[src/rtl/uart_tx_arbiter.sv]
// uart_tx_arbiter
// ---------------
// Round-robin scheduler that shares one UART transmitter between NREQ byte
// requesters. A winning request is latched into TX_P_DATA / TX_PAR_EN /
// TX_PAR_TYP, launched with a one-cycle TX_DATA_VALID, and owned until the
// transmitter's BUSY has risen and fallen again, or until BUSY fails to rise
// within BUSY_TO cycles. In that case the byte is dropped and TO_ERR is set.
//
// Handshake: requester i transfers a byte on any rising CLK edge where
// REQ_VALID[i] & REQ_READY[i] are both high. REQ_READY is combinational,
// one-hot or zero, and is only ever raised in IDLE while TX_BUSY is low.
// The requester must hold VALID and its data/config stable until READY.
//
// Ports
//   CLK, RST        clock (rising edge), asynchronous active-low reset
//   REQ_VALID       per-requester byte valid
//   REQ_DATA        requester i byte at [8i+7:8i]
//   REQ_PAR_EN      per-requester parity enable
//   REQ_PAR_TYP     per-requester parity type (0 even, 1 odd)
//   REQ_READY       one-hot accept to the round-robin winner
//   TX_P_DATA       latched byte to the transmitter
//   TX_DATA_VALID   single-cycle launch strobe, cycle after accept
//   TX_PAR_EN       latched parity enable
//   TX_PAR_TYP      latched parity type
//   TX_BUSY         transmitter busy
//   GRANT_ID        index of the current/last owner
//   ACTIVE          high while an arbiter-owned frame is in flight
//   CLR_ERR         synchronous clear of TO_ERR
//   TO_ERR          sticky BUSY-rise timeout flag
//   dbg_state       current FSM state (IDLE=0, ISSUE=1, WAIT_BUSY=2, WAIT_DONE=3)
module uart_tx_arbiter #(
    parameter int NREQ    = 4,
    parameter int IDW     = 2,
    parameter int BUSY_TO = 4
) (
    input  logic                CLK,
    input  logic                RST,
    input  logic [NREQ-1:0]     REQ_VALID,
    input  logic [8*NREQ-1:0]   REQ_DATA,
    input  logic [NREQ-1:0]     REQ_PAR_EN,
    input  logic [NREQ-1:0]     REQ_PAR_TYP,
    output logic [NREQ-1:0]     REQ_READY,
    output logic [7:0]          TX_P_DATA,
    output logic                TX_DATA_VALID,
    output logic                TX_PAR_EN,
    output logic                TX_PAR_TYP,
    input  logic                TX_BUSY,
    output logic [IDW-1:0]      GRANT_ID,
    output logic                ACTIVE,
    input  logic                CLR_ERR,
    output logic                TO_ERR,
    output logic [1:0]          dbg_state
);

    typedef enum logic [1:0] {
        IDLE      = 2'd0,
        ISSUE     = 2'd1,
        WAIT_BUSY = 2'd2,
        WAIT_DONE = 2'd3
    } state_t;

    state_t         state;
    state_t         state_nxt;

    // Index of the last served requester; the search starts one above it.
    logic [IDW-1:0] rr_ptr;
    logic [3:0]     to_cnt;

    logic           win_found;
    logic [IDW-1:0] win_idx;
    logic [IDW-1:0] scan_idx;

    logic           accept;
    logic           release_frame;
    logic           timeout;

    assign dbg_state = state;

    // Round-robin winner: first valid requester at rr_ptr+1, rr_ptr+2, ...
    // wrapping modulo NREQ, so rr_ptr itself has the lowest priority.
    always_comb begin : winner_scan
        win_found = 1'b0;
        win_idx   = '0;
        scan_idx  = '0;
        for (int k = 1; k <= NREQ; k++) begin
            scan_idx = IDW'((int'(rr_ptr) + k) % NREQ);
            if (!win_found && REQ_VALID[scan_idx]) begin
                win_found = 1'b1;
                win_idx   = scan_idx;
            end
        end
    end

    always_ff @(posedge CLK or negedge RST) begin
        if (!RST) begin
            state <= IDLE;
        end else begin
            state <= state_nxt;
        end
    end

    always_comb begin : fsm_next
        state_nxt     = state;
        REQ_READY     = '0;
        accept        = 1'b0;
        release_frame = 1'b0;
        timeout       = 1'b0;
        case (state)
            IDLE: begin
                // A busy transmitter here belongs to someone else (or is a
                // stale frame after reset), so nobody is granted.
                if (win_found && !TX_BUSY) begin
                    REQ_READY = NREQ'(1) << win_idx;
                    accept    = 1'b1;
                    state_nxt = ISSUE;
                end
            end
            ISSUE: begin
                state_nxt = WAIT_BUSY;
            end
            WAIT_BUSY: begin
                if (TX_BUSY) begin
                    state_nxt = WAIT_DONE;
                end else if (to_cnt == 4'(BUSY_TO - 1)) begin
                    // This is the BUSY_TO-th cycle without BUSY: give up.
                    timeout       = 1'b1;
                    release_frame = 1'b1;
                    state_nxt     = IDLE;
                end
            end
            WAIT_DONE: begin
                if (!TX_BUSY) begin
                    release_frame = 1'b1;
                    state_nxt     = IDLE;
                end
            end
            default: begin
                state_nxt = IDLE;
            end
        endcase
    end

    // Launch data/config only move on an accept edge; the transmitter
    // computes parity combinationally from them for the whole frame.
    always_ff @(posedge CLK or negedge RST) begin
        if (!RST) begin
            TX_P_DATA     <= '0;
            TX_PAR_EN     <= 1'b0;
            TX_PAR_TYP    <= 1'b0;
            TX_DATA_VALID <= 1'b0;
            GRANT_ID      <= '0;
            ACTIVE        <= 1'b0;
            rr_ptr        <= IDW'(NREQ - 1);
            to_cnt        <= '0;
            TO_ERR        <= 1'b0;
        end else begin
            TX_DATA_VALID <= accept;

            if (accept) begin
                TX_P_DATA  <= REQ_DATA[8*win_idx +: 8];
                TX_PAR_EN  <= REQ_PAR_EN[win_idx];
                TX_PAR_TYP <= REQ_PAR_TYP[win_idx];
                GRANT_ID   <= win_idx;
                ACTIVE     <= 1'b1;
            end

            if (release_frame) begin
                ACTIVE <= 1'b0;
                rr_ptr <= GRANT_ID;
            end

            if (state == ISSUE) begin
                to_cnt <= '0;
            end else if (state == WAIT_BUSY && !TX_BUSY) begin
                to_cnt <= to_cnt + 4'd1;
            end

            // A new timeout wins over a clear in the same cycle.
            if (timeout) begin
                TO_ERR <= 1'b1;
            end else if (CLR_ERR) begin
                TO_ERR <= 1'b0;
            end
        end
    end

endmodule

[config.mk]
export PLATFORM = asap7
export DESIGN_NAME = uart_tx_arbiter
export DESIGN_NICKNAME = d
export VERILOG_FILES = /design/src/rtl/uart_tx_arbiter.sv
export SDC_FILE = /design/constraint.sdc
export NUM_CORES = 1
export LEC_CHECK = 0
export ABC_AREA = 1
export BUFFER_PORTS_ARGS = -buffer_cell BUFx2_ASAP7_75t_R
export CAP_MARGIN = 5
export CORE_MARGIN = 0.5
export CORE_UTILIZATION = 53
export CORNER = TC
export DETAILED_ROUTE_END_ITERATION = 16
export HOLD_SLACK_MARGIN = 12.0
export PLACE_DENSITY = 0.78
export SYNTH_ARGS = -nofsm -noshare
export SYNTH_HDL_FRONTEND = slang
export SYNTH_SLANG_ARGS = --single-unit
[constraint.sdc]
# times in ps, capacitances in fF
create_clock -name CLK -period 400 [get_ports CLK]
set_input_delay 40 -clock CLK [delete_from_list [all_inputs] [get_ports CLK]]
set_output_delay 40 -clock CLK [all_outputs]
set_load 1 [all_outputs]
[asap7_excerpts/config.mk]
# From asap7/config.mk (excerpt)
# A value set with ?= is a default, which the design's own settings replace.
export DONT_USE_CELLS          = *x1p*_ASAP7* *xp*_ASAP7*
export DONT_USE_CELLS          += SDF* ICG*
export MIN_ROUTING_LAYER       ?= M2
export MIN_CLK_ROUTING_LAYER   ?= M4
export MAX_ROUTING_LAYER       ?= M7
[asap7_excerpts/tech.lef]
# From asap7/lef/asap7_tech_1x_201209.lef (excerpt)
LAYER M1
  TYPE ROUTING ;
  DIRECTION VERTICAL ;
  PITCH 0.036 ;
  WIDTH 0.018 ;
END M1
LAYER M2
  TYPE ROUTING ;
  DIRECTION HORIZONTAL ;
  WIDTH 0.018 ;
  PITCH 0.045 0.036 ;
END M2
LAYER M3
  TYPE ROUTING ;
  DIRECTION VERTICAL ;
  PITCH 0.036 ;
  WIDTH 0.018 ;
END M3
LAYER M4
  TYPE ROUTING ;
  DIRECTION HORIZONTAL ;
  PITCH 0.048 ;
  WIDTH 0.024 ;
END M4
LAYER M5
  TYPE ROUTING ;
  DIRECTION VERTICAL ;
  PITCH 0.048 ;
  WIDTH 0.024 ;
END M5
LAYER M6
  TYPE ROUTING ;
  DIRECTION HORIZONTAL ;
  PITCH 0.064 ;
  WIDTH 0.032 ;
END M6
LAYER M7
  TYPE ROUTING ;
  DIRECTION VERTICAL ;
  PITCH 0.064 ;
  WIDTH 0.032 ;
  TYPE ROUTING ;
  DIRECTION VERTICAL ;
END M7
# From asap7/lef/asap7sc7p5t_28_R_1x_220121a.lef (excerpt)
SITE asap7sc7p5t
  CLASS CORE ;
  SIZE 0.054 BY 0.270 ;
END asap7sc7p5t
[asap7_excerpts/setRC.tcl]
# From asap7/setRC.tcl (excerpt)
# kohm/um and fF/um, for estimates until the routed wires are extracted.
set_layer_rc -layer M2 -resistance 4.62311E-02 -capacitance 1.84542E-01
set_layer_rc -layer M3 -resistance 3.63251E-02 -capacitance 1.53955E-01
set_layer_rc -layer M4 -resistance 2.03083E-02 -capacitance 1.89434E-01
set_layer_rc -layer M5 -resistance 1.93005E-02 -capacitance 1.71593E-01
set_layer_rc -layer M6 -resistance 1.18619E-02 -capacitance 1.76146E-01
set_layer_rc -layer M7 -resistance 1.25311E-02 -capacitance 1.47030E-01
set_wire_rc -signal -resistance 3.23151E-02 -capacitance 1.73323E-01
set_wire_rc -clock -resistance 5.13971E-02 -capacitance 1.44549E-01
[asap7_excerpts/cells.lib]
/* An excerpt, not the whole library; the values are those that the flow read. Cells: for some kinds
   of gate, the type with the most total area after synthesis of the first run. It also covers part
   of the worst setup path after layout of the first run. Some of that path's arcs have their delay
   table, with only the index points near the path's slews and loads. Where several tables fit an
   arc's edges, the slowest sets its delay; tables that set no delay on this path are left out. The
   other tables are samples, cut to their first index points. All files have the units and
   conditions of the first. Other cells, attributes and tables are omitted. */
/* asap7/lib/NLDM/asap7sc7p5t_AO_RVT_TT_nldm_211120.lib.gz */
library (asap7sc7p5t_AO_RVT_TT_nldm_211120) {
  delay_model : table_lookup;
  capacitive_load_unit (1,ff);
  leakage_power_unit : "1pW";
  time_unit : "1ps";
  voltage_unit : "1V";
  input_threshold_pct_fall : 50;
  input_threshold_pct_rise : 50;
  nom_temperature : 25;
  nom_voltage : 0.7;
  output_threshold_pct_fall : 50;
  output_threshold_pct_rise : 50;
  slew_lower_threshold_pct_fall : 10;
  slew_lower_threshold_pct_rise : 10;
  slew_upper_threshold_pct_fall : 90;
  slew_upper_threshold_pct_rise : 90;
  operating_conditions (PVT_0P7V_25C) {
    process : 1;
    temperature : 25;
    voltage : 0.7;
  }
  lu_table_template (delay_template_7x7_x1) {
    variable_1 : input_net_transition;
    variable_2 : total_output_net_capacitance;
  }
  cell (AO21x1_ASAP7_75t_R) {
    area : 0.08748;
    pin (Y) {
      direction : output;
      function : "(A1 * A2) + (B)";
      timing () {
        related_pin : "B";
        timing_sense : positive_unate;
        timing_type : combinational;
        when : "(!A1 * A2)";
        cell_fall (delay_template_7x7_x1) {
          index_1 ("5, 10, 20");
          index_2 ("0.72, 1.44, 2.88");
          values ( \
            "20.81, 23.8612, 29.1279", \
            "22.0584, 25.1099, 30.3734", \
            "24.6174, 27.6486, 32.9208" \
          );
        }
      }
    }
    pin (A1) {
      direction : input;
      capacitance : 0.556025;
      rise_capacitance : 0.556025;
      fall_capacitance : 0.547479;
    }
    pin (A2) {
      direction : input;
      capacitance : 0.57002;
      rise_capacitance : 0.57002;
      fall_capacitance : 0.56961;
    }
    pin (B) {
      direction : input;
      capacitance : 0.570737;
      rise_capacitance : 0.56451;
      fall_capacitance : 0.570737;
    }
  }
  cell (AOI21x1_ASAP7_75t_R) {
    area : 0.11664;
    leakage_power () {
      value : 126.959;
    }
    pin (Y) {
      direction : output;
      function : "(!A1 * !B) + (!A2 * !B)";
    }
    pin (A1) {
      direction : input;
      capacitance : 1.11252;
      rise_capacitance : 1.09883;
      fall_capacitance : 1.11252;
    }
    pin (A2) {
      direction : input;
      capacitance : 0.963289;
      rise_capacitance : 0.963289;
      fall_capacitance : 0.962465;
    }
    pin (B) {
      direction : input;
      capacitance : 1.13437;
      rise_capacitance : 1.13437;
      fall_capacitance : 1.1324;
    }
  }
}
/* asap7/lib/NLDM/asap7sc7p5t_INVBUF_RVT_TT_nldm_220122.lib.gz */
library (asap7sc7p5t_INVBUF_RVT_TT_nldm_211120) {
  lu_table_template (delay_template_7x7_x1) {
    variable_1 : input_net_transition;
    variable_2 : total_output_net_capacitance;
  }
  cell (BUFx3_ASAP7_75t_R) {
    area : 0.08748;
    pin (Y) {
      direction : output;
      function : "A";
      timing () {
        related_pin : "A";
        timing_sense : positive_unate;
        timing_type : combinational;
        cell_rise (delay_template_7x7_x1) {
          index_1 ("10, 20, 40, 80");
          index_2 ("1.44, 2.88");
          values ( \
            "17.108, 19.5031", \
            "20.3993, 22.7706", \
            "25.6271, 28.069", \
            "32.6833, 35.2581" \
          );
        }
      }
    }
    pin (A) {
      direction : input;
      capacitance : 0.62959;
      rise_capacitance : 0.62959;
      fall_capacitance : 0.629566;
    }
  }
}
/* asap7/lib/NLDM/asap7sc7p5t_SEQ_RVT_TT_nldm_220123.lib */
library (asap7sc7p5t_SEQ_RVT_TT_nldm_220123) {
  power_lut_template (passive_power_template_7x1) {
    variable_1 : input_transition_time;
  }
  cell (DFFASRHQNx1_ASAP7_75t_R) {
    area : 0.37908;
    leakage_power () {
      value : 288.555;
    }
    pin (QN) {
      direction : output;
      function : "IQN";
    }
    pin (CLK) {
      direction : input;
      capacitance : 0.462899;
      rise_capacitance : 0.462899;
      fall_capacitance : 0.461096;
      internal_power () {
        when : "(!D * !RESETN * !SETN * !QN)";
        rise_power (passive_power_template_7x1) {
          index_1 ("5, 10, 20");
          values ( \
            "0.267014, 0.264108, 0.259228" \
          );
        }
      }
    }
    pin (D) {
      direction : input;
      capacitance : 0.561679;
      rise_capacitance : 0.561679;
      fall_capacitance : 0.558755;
    }
    pin (RESETN) {
      direction : input;
      capacitance : 0.73979;
      rise_capacitance : 0.73979;
      fall_capacitance : 0.737324;
    }
    pin (SETN) {
      direction : input;
      capacitance : 1.07945;
      rise_capacitance : 1.07724;
      fall_capacitance : 1.07945;
    }
    ff (IQN,IQNN) {
      clear : "!SETN";
      clocked_on : "CLK";
      next_state : "!D";
      preset : "!RESETN";
    }
  }
}
/* asap7/lib/NLDM/asap7sc7p5t_SIMPLE_RVT_TT_nldm_211120.lib.gz */
library (asap7sc7p5t_SIMPLE_RVT_TT_nldm_211120) {
  lu_table_template (delay_template_7x7_x1) {
    variable_1 : input_net_transition;
    variable_2 : total_output_net_capacitance;
  }
  cell (AND2x2_ASAP7_75t_R) {
    area : 0.08748;
    pin (Y) {
      direction : output;
      function : "(A * B)";
      timing () {
        related_pin : "A";
        timing_sense : positive_unate;
        timing_type : combinational;
        cell_fall (delay_template_7x7_x1) {
          index_1 ("5, 10");
          index_2 ("1.44, 2.88, 5.76");
          values ( \
            "19.9919, 23.1239, 28.4419", \
            "21.725, 24.9537, 30.1952" \
          );
        }
      }
    }
    pin (A) {
      direction : input;
      capacitance : 0.483326;
      rise_capacitance : 0.483326;
      fall_capacitance : 0.470103;
    }
    pin (B) {
      direction : input;
      capacitance : 0.526322;
      rise_capacitance : 0.526025;
      fall_capacitance : 0.526322;
    }
  }
  cell (NAND2x1_ASAP7_75t_R) {
    area : 0.08748;
    leakage_power () {
      value : 91.2355;
    }
    pin (Y) {
      direction : output;
      function : "(!A) + (!B)";
    }
    pin (A) {
      direction : input;
      capacitance : 0.990183;
      rise_capacitance : 0.990183;
      fall_capacitance : 0.953971;
    }
    pin (B) {
      direction : input;
      capacitance : 0.990331;
      rise_capacitance : 0.988843;
      fall_capacitance : 0.990331;
    }
  }
  cell (NAND2x2_ASAP7_75t_R) {
    area : 0.1458;
    pin (Y) {
      direction : output;
      function : "(!A) + (!B)";
      timing () {
        related_pin : "B";
        timing_sense : negative_unate;
        timing_type : combinational;
        cell_rise (delay_template_7x7_x1) {
          index_1 ("5, 10, 20");
          index_2 ("2.88, 5.76");
          values ( \
            "11.6375, 17.5814", \
            "13.3457, 19.2224", \
            "16.9193, 22.8014" \
          );
        }
      }
    }
    pin (A) {
      direction : input;
      capacitance : 1.92205;
      rise_capacitance : 1.92205;
      fall_capacitance : 1.84754;
    }
    pin (B) {
      direction : input;
      capacitance : 2.03952;
      rise_capacitance : 2.03814;
      fall_capacitance : 2.03952;
    }
  }
  cell (NOR2x1_ASAP7_75t_R) {
    area : 0.08748;
    leakage_power () {
      value : 82.0628;
    }
    pin (Y) {
      direction : output;
      function : "(!A * !B)";
    }
    pin (A) {
      direction : input;
      capacitance : 1.00136;
      rise_capacitance : 0.963743;
      fall_capacitance : 1.00136;
    }
    pin (B) {
      direction : input;
      capacitance : 1.01718;
      rise_capacitance : 1.01718;
      fall_capacitance : 1.01471;
    }
  }
  cell (XOR2x2_ASAP7_75t_R) {
    area : 0.16038;
    pin (Y) {
      direction : output;
      function : "(A * !B) + (!A * B)";
      timing () {
        related_pin : "B";
        timing_sense : negative_unate;
        timing_type : combinational;
        when : "A";
        cell_rise (delay_template_7x7_x1) {
          index_1 ("5, 10");
          index_2 ("1.44, 2.88");
          values ( \
            "32.5345, 36.3248", \
            "34.2749, 38.0655" \
          );
        }
      }
    }
    pin (A) {
      direction : input;
      capacitance : 0.920837;
      rise_capacitance : 0.839147;
      fall_capacitance : 0.920837;
    }
    pin (B) {
      direction : input;
      capacitance : 0.972031;
      rise_capacitance : 0.972031;
      fall_capacitance : 0.964337;
    }
  }
}
The excerpt's cells in the synthesized netlist of the first run:

Cells by type
* DFFASRHQNx1: count 23, area of all instances 8.719 µm²
* NAND2x1: count 42, area of all instances 3.674 µm²
* AOI21x1: count 30, area of all instances 3.499 µm²
* NOR2x1: count 33, area of all instances 2.887 µm²
* AO21x1: count 15, area of all instances 1.312 µm²
* NAND2x2: count 8, area of all instances 1.166 µm²
* AND2x2: count 7, area of all instances 0.612 µm²
* BUFx3: count 2, area of all instances 0.175 µm²
* XOR2x2: count 1, area of all instances 0.160 µm²
* types not in the excerpt (17): count 94, area of all instances 7.888 µm²
* all cells: count 255, area of all instances 30.093 µm²

Slew, load and delay along the final worst setup path of the first run:

With extracted wires. A load is pins plus wire; the timer also models wire resistance, so a delay can differ from the table's value at that load.

* path kind: register -> output
* clock arrival at the launching flip-flop: 48.6 ps

Arc by arc
* DFFASRHQNx1: arc CLK to QN, edges rise to fall, input wire delay 0.0 ps, slew at the input 40.5 ps, output load 1.24 fF, cell delay 67.3 ps
* BUFx6f: arc A to Y, edges fall to fall, input wire delay 0.1 ps, slew at the input 25.7 ps, output load 7.29 fF, cell delay 25.8 ps
* BUFx6f: arc A to Y, edges fall to fall, input wire delay 1.0 ps, slew at the input 14.5 ps, output load 3.60 fF, cell delay 19.7 ps
* XOR2x2: arc B to Y, edges fall to rise, input wire delay 0.4 ps, slew at the input 9.1 ps, output load 2.33 fF, cell delay 36.2 ps
* INVx2: arc A to Y, edges rise to fall, input wire delay 0.1 ps, slew at the input 17.2 ps, output load 2.90 fF, cell delay 12.0 ps
* NAND2x2: arc B to Y, edges fall to rise, input wire delay 0.3 ps, slew at the input 13.8 ps, output load 3.92 fF, cell delay 16.7 ps
* BUFx3: arc A to Y, edges rise to rise, input wire delay 0.2 ps, slew at the input 28.5 ps, output load 1.09 fF, cell delay 22.0 ps
* NAND2x1: arc B to Y, edges rise to fall, input wire delay 0.1 ps, slew at the input 8.3 ps, output load 0.71 fF, cell delay 7.6 ps
* AO21x1: arc B to Y, edges fall to fall, input wire delay 0.1 ps, slew at the input 12.4 ps, output load 2.33 fF, cell delay 28.8 ps
* NAND2x2: arc A to Y, edges fall to rise, input wire delay 0.4 ps, slew at the input 21.0 ps, output load 3.22 fF, cell delay 19.7 ps
* INVx2: arc A to Y, edges rise to fall, input wire delay 0.1 ps, slew at the input 22.6 ps, output load 1.25 fF, cell delay 9.5 ps
* AND2x2: arc A to Y, edges fall to fall, input wire delay 0.1 ps, slew at the input 9.7 ps, output load 0.71 fF, cell delay 20.0 ps
* BUFx3: arc A to Y, edges fall to fall, input wire delay 0.0 ps, slew at the input 7.5 ps, output load 1.43 fF, cell delay 17.4 ps

* arrival time: 354.3 ps
* required time: 360.0 ps
* slack: 5.7 ps

==> key figures, run 1 <==
Status
  • Status: completed

Routing
  • Post-Route WL: 557 µm
  • Routed length on M4: 52 µm
  • Post-route ant nets: 0
  • Drt first pass iters: 2
  • Vias per cell: 5.77
  • DR vias: 2390
  • Routed len/inst: 1.35 µm
  • DRC violations left: 0
  • Wl on M2: 198 µm
  • M3 Wirelength: 278 µm
  • Initial DRC count: 47

Placement
  • DP Worst Slack: 19.2 ps
  • Port bufs: 68
  • Final GP Congestion: 0.542
  • DP HPWL: 451 µm

Pwr
  • Static Leak: 27.1 nW
  • Switching power share of the total: 51.4%
  • Clock share of power: 6.2%
  • Worst ir drop on vdd: 4.54 mV
  • Sequential power share: 19.0%
  • P_int: 0.316 mW
  • Logic pwr share: 74.8%
  • NetSw: 0.334 mW
  • PwrDens: 16700 nW/µm²

Die
  • Die width: 8.54 µm
  • Overall die height: 8.54 µm
  • Starting Density: 55.4%
  • Rows: 27
  • Die ar.: 72.8 µm²
  • IO Count: 69
  • Core Region: 54.3 µm²

Clocking
  • Clock Sinks: 23
  • Number of CTS-inserted buffers: 3
  • CTS root buffer: BUFx2
  • Clk Latency, worst-skew pair: 50 ps
  • CTS clock-pin slew for the worst setup and hold paths: 41 ps
  • Maximum buffer depth of the clock tree: 2
  • CTS tree: built
  • H-tree depth: 1

Global route
  • Total track usage: 10.6%
  • First-pass GRT wire length: 974 µm
  • Remaining Overflow, GRT: 0
  • Largest net degree at the start of global routing: 24
  • Vias in the first global route: 2456

Run
  • Max-cap violations: 0

Yosys
  • Yosys Warn Count: 1
  • Synth cell types: 26
  • Mean Syn Cell Area: 0.118 µm²
  • Cell count after synthesis: 255
  • Synth Register Bits: 23
  • Post-synthesis sequential area ratio: 29.0%
  • Synthesized area: 30.1 µm²

Timing
  • Worst setup margin: 5.74 ps
  • Unrepaired setup endpoints after global routing: yes
  • Fin crit share: 98.6%
  • Worst Skew: 5.08 ps
  • Fin. Hold Viols: 0
  • Upper clock frequency limit: 2540 MHz
  • Least-Margin Pin Slew: 112 ps
  • Post-route minimum period: 394 ps
  • Final hold slack: 11.3 ps
  • Final slew viol count: 0
  • Setup violations, final: 0
  • Slew headroom: 64.8%

Finish
  • Ant. Diodes: 0
  • Nets: 409
  • Fillers: 326
  • Area delta synth->final: 29.4%
  • Most common cell after layout, fill and taps aside: BUFx2
  • Share of layout cells above drive strength 1: 33.1%
  • Commonest cells after routing, fill and taps aside: 71 x BUFx2, 42 x INVx1, 42 x NAND2x1

Critical path
  • WP data arrival: 354 ps
  • Crit path launch type: flip-flop
  • CP Class: reg2out
  • Worst Path Required: 360 ps
  • Crit end category: output port
  • Critical path peak fanout: 7

Worst hold path
  • Hold Path Class: in2async
power groups by stage:
stage               Clock (mW)  Combinational (mW)  Sequential, mW
floorplan                    0               0.404           0.126
global placement             0               0.457           0.130
detailed placement           0               0.460           0.130
CTS                     0.0407               0.483           0.124
global route            0.0423               0.511           0.126
finish                  0.0402               0.487           0.124
layout make-up:
cell class,count,area (µm²),share of cell area [%]
multi-input cells,175,18.2,46.7
flip-flops and latches,23,8.72,22.4
repair buffers,88,6.88,17.7
inverters,47,2.13,5.47
well taps,54,1.57,4.04
tie cells,23,1.01,2.58
clock buffers,4,0.423,1.09
path summary, 6_finish.rpt:
kind | cells after the start | end | from | slack (ps)
worst max register to register | 13 | TX_PAR_EN | rr_ptr[0] | 35
worst min-delay path | 2 | TX_PAR_TYP | RST | 11
worst min register to register | 1 | TO_ERR | TO_ERR | 58
max in group asynchronous | 2 | rr_ptr[0] | RST | 326
min in group CLK | 5 | TX_P_DATA[4] | REQ_DATA[4] | 18
worst max-delay path | 12 | REQ_READY[1] | rr_ptr[0] | 6
what timing repair did:
item | CTS | global route
endpoints found under the setup margin | 4 | 4
resized for setup | 2 | 5
hold endpoints to repair | 23 | 0
pin swaps | 2 | 5
hold buffers | 4 | 0
setup buffers | 5 | 1
synthesized netlist by cell type:
master	count	area [µm²]
OAI21x1	14	1.63
AND3x1	9	0.787
NAND2x2	8	1.17
TIEHIx1	1	0.0437
BUFx3	2	0.175
NOR2x2	1	0.146
OAI22x1	1	0.146
AND2x4	1	0.146
OR3x1	2	0.175
AO32x1	1	0.117
AND2x2	7	0.612
NAND2x1	42	3.67
NOR2x1	33	2.89
DFFASRHQNx1	23	8.72
INVx2	4	0.233
BUFx6f	1	0.146
AOI21x1	30	3.50
NOR3x1	1	0.160
AO21x1	15	1.31
BUFx12f	2	0.525
NOR3x2	1	0.292
INVx1	43	1.88
BUFx2	4	0.292
XOR2x2	1	0.160
NAND3x1	6	0.962
OA21x2	2	0.204
state kept, by name (all words and copies together), names as in the netlist:
register and cells:
TX_P_DATA 8, to_cnt 4, GRANT_ID 2, dbg_state 2, rr_ptr 2, ACTIVE 1
TO_ERR 1, TX_DATA_VALID 1, TX_PAR_EN 1, TX_PAR_TYP 1
metal layers:
layer | up-vias | track usage (%) | share of wire [%]
M2 | 1235 | 23.7 | 36
M5 | 0 | 3.53 | 5.0
M1 | 978 | - | -
M4 | 44 | 2.37 | 9.3
M7 | - | 0 | 0
M3 | 133 | 21.8 | 50
M6 | 0 | 0 | 0
worst max-delay path, cell delays in order, from the launching register on:
cell and delay, ps:
DFFASRHQNx1 67, BUFx6f 26, BUFx6f 20, XOR2x2 36, INVx2 12, NAND2x2 17
BUFx3 22, NAND2x1 8, AO21x1 29, NAND2x2 20, INVx2 10, AND2x2 20
BUFx3 17
logic make-up (layout without fill, tap and decap cells):
family	count (synthesis)	in the layout	synth area share [%]
flops	23	23	29.0
buf+inv	56	139	10.8
simple gates	111	111	36.6
other cells	1	23	0.145
compound gates	63	63	23.0
xor+xnor	1	1	0.533
through the flow:
| step | instances | area (µm²) | power, mW | utilization [%] | setup TNS, ps |
|---|---|---|---|---|---|
| floorplan | 277 | 31.1 | 0.530 | - | 0 |
| global placement | 400 | 37.4 | 0.587 | 68.8 | 0 |
| detailed placement | 400 | 37.4 | 0.590 | 68.8 | 0 |
| CTS | 413 | 38.7 | 0.648 | 71.3 | 0 |
| global route | 414 | 38.9 | 0.680 | 71.7 | -20.8 |
| finish | 414 | 38.9 | 0.651 | 71.7 | 0 |
(Power assumes the default switching activity.)
==> inputs of run 2 (changes only) <==
--- a/config.mk
+++ b/config.mk
@@ -5,11 +5,10 @@
 export SDC_FILE = /design/constraint.sdc
 export NUM_CORES = 1
 export LEC_CHECK = 0
-export ABC_AREA = 1
 export BUFFER_PORTS_ARGS = -buffer_cell BUFx2_ASAP7_75t_R
 export CAP_MARGIN = 5
 export CORE_MARGIN = 0.5
-export CORE_UTILIZATION = 53
+export CORE_UTILIZATION = 50
 export CORNER = TC
 export DETAILED_ROUTE_END_ITERATION = 16
 export HOLD_SLACK_MARGIN = 12.0
==> run 2 against run 1 <==
Compared with the run above:
- fmax increased by 7.4%
- design area is 24% lower
- sequential power about the same
- sequential share of layout area grew 7.2 points
- first-iteration DRC count increased by 36%
- sequential cell count did not move
- cell count is 25% lower
- clock skew decreased by 0.97 ps
- routed wire length fell by 22%
- global-route usage down 0.86 points
- total power down 47%
- clock power is 3% lower
==> key figures, run 2 <==
Yosys
  • Synth cell types: 27 (was 26)
  • Most frequent cell after synthesis: AND2x2 (was INVx1)
  • Yosys Warn Count: 1 (unchanged)
  • Cell count after synthesis: 169 (was 255)
  • Synthesized area: 21.9 µm² (was 30.1 µm²)
  • Mean Syn Cell Area: 0.130 µm² (was 0.118 µm²)
  • Synth Register Bits: 23 (unchanged)
  • Commonest cells in the synthesized netlist: 33 x AND2x2, 27 x INVx1, 23 x DFFASRHQNx1 (was 43 x INVx1, 42 x NAND2x1, 33 x NOR2x1)
  • Ys flop type: DFFASRHQNx1 (unchanged)
  • Synth area leaders: DFFASRHQNx1 40%, AND2x2 13%, AO221x2 8.1% (was DFFASRHQNx1 29%, NAND2x1 12%, AOI21x1 12%)
  • Share of the synthesized area in the top cell type: 39.8% (was 29.0%)
  • Dominant cell type by area after synthesis: DFFASRHQNx1 (unchanged)
  • FFs w/ async S/R, synth: 100% (unchanged)
  • Post-synthesis sequential area ratio: 39.8% (was 29.0%)

Critical path
  • Crit end category: output port (unchanged)
  • Crit path launch type: flip-flop (unchanged)
  • Worst path max stage delay: 84 ps (was 67 ps)
  • Worst Path Required: 360 ps (about the same)
  • WP data arrival: 327 ps (was 354 ps)
  • CP Class: reg2out (unchanged)
  • Critical path peak fanout: 13 (was 7)
  • Reg2Reg Setup Slack: 94 ps (was 35 ps)
  • Slowest-stage cell, CP: DFFASRHQNx1 (unchanged)
  • Crit-path cells: INVx1 > AO21x1 > AO32x1 > NOR2x1 > AND2x2 > BUFx2 (was BUFx6f > BUFx6f > XOR2x2 > INVx2 > NAND2x2 > BUFx3 > NAND2x1 > AO21x1 > NAND2x2 > INVx2 > AND2x2 > BUFx3)

Die
  • Core Region: 42.3 µm² (was 54.3 µm²)
  • Rows: 24 (was 27)
  • Overall die height: 7.62 µm (was 8.54 µm)
  • Die ar.: 58.1 µm² (was 72.8 µm²)
  • Starting Density: 51.8% (was 55.4%)
  • Die width: 7.62 µm (was 8.54 µm)
  • IO Count: 69 (unchanged)

Global route
  • First-pass GRT wire length: 727 µm (was 974 µm)
  • Vias in the first global route: 1793 (was 2456)
  • Remaining Overflow, GRT: 0 (unchanged)
  • Largest net degree at the start of global routing: 24 (unchanged)
  • Total track usage: 9.71% (was 10.6%)

Worst hold path
  • Hold Path Class: in2async (unchanged)

Finish
  • Max reg flops: 8 (unchanged)
  • Nets: 310 (was 409)
  • Most common cell after layout, fill and taps aside: BUFx2 (unchanged)
  • Area delta synth->final: 34.3% (was 29.4%)
  • Largest register by flop count: TX_P_DATA (unchanged)
  • Share of layout cells above drive strength 1: 55.2% (was 33.1%)
  • Non-filler instance count after layout: 309 (was 414)
  • Ant. Diodes: 0 (unchanged)
  • Final Util: 69.5% (was 71.7%)
  • Commonest cells after routing, fill and taps aside: 75 x BUFx2, 33 x AND2x2, 27 x INVx1 (was 71 x BUFx2, 42 x INVx1, 42 x NAND2x1)
  • Top Registers: TX_P_DATA (8), to_cnt (4) (unchanged)

Placement
  • DP HPWL: 336 µm (was 451 µm)
  • Final GP Congestion: 0.508 (was 0.542)
  • # placed instances: 301 (was 400)
  • DP Worst Slack: 95.6 ps (was 19.2 ps)
  • Port bufs: 68 (unchanged)

Routing
  • DR vias: 1848 (was 2390)
  • DRC violations left: 0 (unchanged)
  • Routed len/inst: 1.40 µm (was 1.35 µm)
  • Post-route ant nets: 0 (unchanged)
  • Initial DRC count: 64 (was 47)
  • Drt first pass iters: 3 (was 2)
  • Post-Route WL: 434 µm (was 557 µm)
  • Vias per cell: 5.98 (was 5.77)

Clocking
  • H-tree depth: 1 (unchanged)
  • CTS tree: built (unchanged)
  • Post-CTS sizing: 0 (was 2)
  • Clock Sinks: 23 (unchanged)
  • CTS root buffer: BUFx2 (unchanged)
  • Number of CTS-inserted buffers: 3 (unchanged)
  • Maximum buffer depth of the clock tree: 2 (unchanged)
  • CTS clock-pin slew for the worst setup and hold paths: 39 ps (was 41 ps)
  • Hold buffers post-CTS: 4 (unchanged)
  • Clk Latency, worst-skew pair: 49 ps (was 50 ps)
  • Post-CTS Setup Repair Bufs: 0 (was 5)

Timing
  • Final slew viol count: 0 (unchanged)
  • Post-route minimum period: 367 ps (was 394 ps)
  • Worst Skew: 4.11 ps (was 5.08 ps)
  • Least-Margin Pin Slew: 104 ps (was 112 ps)
  • Slew headroom: 67.4% (was 64.8%)
  • Setup violations, final: 0 (unchanged)
  • Total Neg Setup Slack: 0 ps (unchanged)
  • Worst setup margin: 32.8 ps (was 5.74 ps)
  • Upper clock frequency limit: 2720 MHz (was 2540 MHz)
  • Fin. Hold Viols: 0 (unchanged)
  • Fin crit share: 91.8% (was 98.6%)
  • Unrepaired setup endpoints after global routing: no (was yes)

Status
  • Status: completed (unchanged)

Pwr
  • PwrDens: 11600 nW/µm² (was 16700 nW/µm²)
  • Total Power: 0.342 mW (was 0.651 mW)
  • Static Leak: 21.6 nW (was 27.1 nW)
  • Worst ir drop on vdd: 2.44 mV (was 4.54 mV)

Run
  • Max-cap violations: 0 (unchanged)
run 2: cell count changes in the layout (fill, tap and decap cells not counted), sizes merged, moves of 5 or more:
cell / delta
NAND2: -45
NOR2: -32
AOI21: -28
AND2: +26
INV: -18
BUF: -14
OA21: +12
OAI21: -12
AO221: +11
NAND3: -6
AND3: -5
run 2: critical path, delay by kind of cell (launching register included):
kind | cells | cell delay [ps]
DFF | 1 | 84
AOI/OAI and AO/OA | 2 | 68
and+or+nand+nor | 2 | 82
buffers and inverters | 2 | 42
run 2: where the power goes:
group          switching (mW)  internal (mW)
sequential             0.0219         0.0995
clock                  0.0208         0.0182
combinational          0.0824         0.0988
run 2: stage by stage:
stage	hold slack, ps	cell area, µm²
2_1_floorplan	13.3	22.9
3_3_place_gp	53.4	28.7
3_5_place_dp	52.9	28.7
4_1_cts	13.5	29.4
5_1_grt	14.0	29.4
6_report	13.5	29.4
run 2: logic make-up (layout without fill, tap and decap cells):
family | Yosys count | after routing | share of synthesized area (%)
AOI/OAI and AO/OA | 51 | 51 | 27.1
xor gates and xnor gates | 1 | 1 | 0.732
buffers and inverters | 37 | 107 | 9.25
DFF | 23 | 23 | 39.8
other | 1 | 23 | 0.200
and+or+nand+nor | 56 | 56 | 22.9
run 2: path summary, 6_finish.rpt:
path                            startpoint           end  cells after the start
worst max-delay path             rr_ptr[1]  REQ_READY[3]                      6
worst min-delay path                   RST     to_cnt[0]                      2
worst max register to register   rr_ptr[1]  TX_P_DATA[3]                      6
worst min register to register      TO_ERR        TO_ERR                      1
max in group asynchronous              RST     rr_ptr[0]                      2
min in group CLK                   CLR_ERR        TO_ERR                      4
run 2: layout make-up:
type                    count  area, µm²
tie cells                  23       1.01
clock buffers               4      0.423
well taps                  48       1.40
inverters                  29       1.33
flip-flops and latches     23       8.72
multi-input cells         108       11.1
repair buffers             74       5.42
fillers                   256       12.9
run 2: routing by layer:
| layer | routed length [µm] | vias up | track usage, % |
|---|---|---|---|
| M4 | 42 | 42 | 2.81 |
| M6 | 0 | 0 | 0 |
| M3 | 210 | 133 | 19.3 |
| M1 | - | 729 | - |
| M2 | 161 | 944 | 22.3 |
| M5 | 20 | 0 | 2.95 |
| M7 | 0 | - | 0 |
==> inputs of run 3 (changes only) <==
==> constraint.sdc (replaced) <==
# times in ps, capacitances in fF
create_clock -name CLK -period 380 [get_ports CLK]
set_input_delay 38 -clock CLK [delete_from_list [all_inputs] [get_ports CLK]]
set_output_delay 38 -clock CLK [all_outputs]
set_load 1 [all_outputs]
==> run 3 against run 2 <==
Compared with the run above:
- worst setup slack worse by 16 ps
- first-iteration DRC count is 64% lower
- critical path depth stayed put
- utilization is 0.31 points lower
- routed wire length is 0.46% higher
- hold slack worse by 1.3 ps
==> key figures, run 3 (synthesized netlist as in run 2, its figures left out) <==
Status
  • Status: completed (unchanged)

Placement
  • # placed instances: 301 (unchanged)
  • Final GP Congestion: 0.516 (was 0.508)
  • DP Worst Slack: 77.8 ps (was 95.6 ps)
  • Port bufs: 68 (unchanged)
  • DP HPWL: 340 µm (was 336 µm)

Critical path
  • Largest delay contributor family on the critical path: flip-flops (unchanged)
  • Reg2Reg Setup Slack: 69 ps (was 94 ps)
  • WP buf/inv: 2 (unchanged)
  • Worst Path Required: 342 ps (was 360 ps)
  • Crit end category: output port (unchanged)
  • Crit path launch type: flip-flop (unchanged)
  • WP data arrival: 325 ps (was 327 ps)
  • Crit-path cells: INVx1 > AO21x1 > AO32x1 > NOR2x1 > AND2x2 > BUFx2 (unchanged)
  • CP Class: reg2out (unchanged)
  • Reg-to-reg startpoint: rr_ptr[1] (unchanged)
  • Slowest-stage cell, CP: DFFASRHQNx1 (unchanged)
  • Worst path max stage delay: 84 ps (about the same)
  • Reg2Reg Depth: 6 (unchanged)
  • Critical path peak fanout: 13 (unchanged)
  • Capture point of the worst reg-to-reg path: TX_P_DATA[1] (was TX_P_DATA[3])

Global route
  • Remaining Overflow, GRT: 0 (unchanged)
  • Vias in the first global route: 1717 (was 1793)
  • Largest net degree at the start of global routing: 24 (unchanged)
  • First-pass GRT wire length: 710 µm (was 727 µm)
  • Total track usage: 9.41% (was 9.71%)

Die
  • IO Count: 69 (unchanged)
  • Rows: 24 (unchanged)
  • Starting Density: 51.8% (unchanged)
  • Overall die height: 7.62 µm (unchanged)
  • Core Region: 42.3 µm² (unchanged)
  • Die width: 7.62 µm (unchanged)
  • Die ar.: 58.1 µm² (unchanged)

Pwr
  • Worst ir drop on vdd: 2.15 mV (was 2.44 mV)
  • PwrDens: 11900 nW/µm² (was 11600 nW/µm²)
  • Static Leak: 21.4 nW (was 21.6 nW)
  • Total Power: 0.350 mW (was 0.342 mW)

Worst hold path
  • Hold Path Class: in2async (unchanged)

Finish
  • Share of layout cells above drive strength 1: 55.2% (unchanged)
  • Commonest cells after routing, fill and taps aside: 76 x BUFx2, 33 x AND2x2, 27 x INVx1 (was 75 x BUFx2, 33 x AND2x2, 27 x INVx1)
  • Fillers: 253 (was 256)
  • Non-filler instance count after layout: 309 (unchanged)
  • Top Registers: TX_P_DATA (8), to_cnt (4) (unchanged)
  • Nets: 310 (unchanged)
  • Area delta synth->final: 33.7% (was 34.3%)
  • Most common cell after layout, fill and taps aside: BUFx2 (unchanged)
  • Max reg flops: 8 (unchanged)
  • Ant. Diodes: 0 (unchanged)
  • Largest register by flop count: TX_P_DATA (unchanged)

Routing
  • DRC violations left: 0 (unchanged)
  • Post-route ant nets: 0 (unchanged)
  • DR vias: 1807 (was 1848)
  • Drt first pass iters: 3 (unchanged)
  • Vias per cell: 5.85 (was 5.98)
  • Post-Route WL: 436 µm (was 434 µm)
  • Routed len/inst: 1.41 µm (was 1.40 µm)
  • Initial DRC count: 23 (was 64)

Timing
  • Final hold slack: 12.2 ps (was 13.5 ps)
  • Unrepaired setup endpoints after global routing: no (unchanged)
  • Worst setup margin: 17.3 ps (was 32.8 ps)
  • Upper clock frequency limit: 2760 MHz
  • Total Neg Setup Slack: 0 ps (unchanged)
  • Worst Skew: 4.77 ps (was 4.11 ps)
  • Fin. Hold Viols: 0 (unchanged)
  • Slew headroom: 66.9% (was 67.4%)
  • Setup violations, final: 0 (unchanged)
  • Final slew viol count: 0 (unchanged)
  • Fin crit share: 95.5%
  • Post-route minimum period: 363 ps
  • Least-Margin Pin Slew: 106 ps (was 104 ps)

Clocking
  • CTS tree: built (unchanged)
  • H-tree depth: 1 (unchanged)
  • Maximum buffer depth of the clock tree: 2 (unchanged)
  • Clock Sinks: 23 (unchanged)
  • CTS clock-pin slew for the worst setup and hold paths: 39 ps (about the same)
  • CTS root buffer: BUFx2 (unchanged)
  • Number of CTS-inserted buffers: 3 (unchanged)
  • Clk Latency, worst-skew pair: 48 ps (was 49 ps)

Run
  • Max-cap violations: 0 (unchanged)
## run 3: layer usage
metal | wire length [µm] | GRT usage [%] | up-vias | share of wire [%]
M1 | - | - | 729 | -
M2 | 167 | 22.1 | 911 | 38
M3 | 196 | 18.1 | 129 | 45
M4 | 47 | 2.16 | 38 | 11
M5 | 25 | 3.70 | 0 | 5.7
M6 | 0 | 0 | 0 | 0
M7 | 0 | 0 | - | 0
## run 3: area by class of cell
cell class	count	area [µm²]	share of cell area (%)
Tie cell	23	1.01	3.43
Clock buffer	4	0.292	0.996
Sequential cell	23	8.72	29.8
Timing Repair Buffer	74	5.42	18.5
Multi-Input combinational cell	108	11.1	38.0
Inverter	29	1.33	4.53
Tap cell	48	1.40	4.78
## run 3: worst max path at each step
| stage | startpoint | endpoint | slack (ps) | cells after the start |
|---|---|---|---|---|
| 3_5_place_dp | rr_ptr[1] | REQ_READY[2] | 78 | 6 |
| 5_1_grt | rr_ptr[1] | REQ_READY[3] | 5 | 6 |
| 2_1_floorplan | rr_ptr[1] | TX_P_DATA[0] | 103 | 7 |
| 4_1_cts | rr_ptr[1] | REQ_READY[2] | 19 | 6 |
| 3_3_place_gp | rr_ptr[1] | TX_P_DATA[4] | 82 | 6 |
| 6_report | rr_ptr[1] | REQ_READY[3] | 17 | 6 |
## run 3: what timing repair did
action                                 CTS  global route
hold buffers                             4             0
endpoints found under the hold margin   23             0
gates resized for setup                  0             0
setup buffers                            0             0
setup endpoints to repair                0             0
## run 3: where the power goes
part,switching (mW),internal (mW)
Clock,0.0210,0.0108
Combinational,0.0865,0.104
Sequential,0.0226,0.105
Total,0.130,0.220
## run 3: per-stage QoR
stage               util, %  instance area (µm²)
finish                 69.2                 29.3
global route           69.2                 29.3
global placement       67.8                 28.7
detailed placement     67.8                 28.7
CTS                    69.2                 29.3
floorplan                 -                 22.9
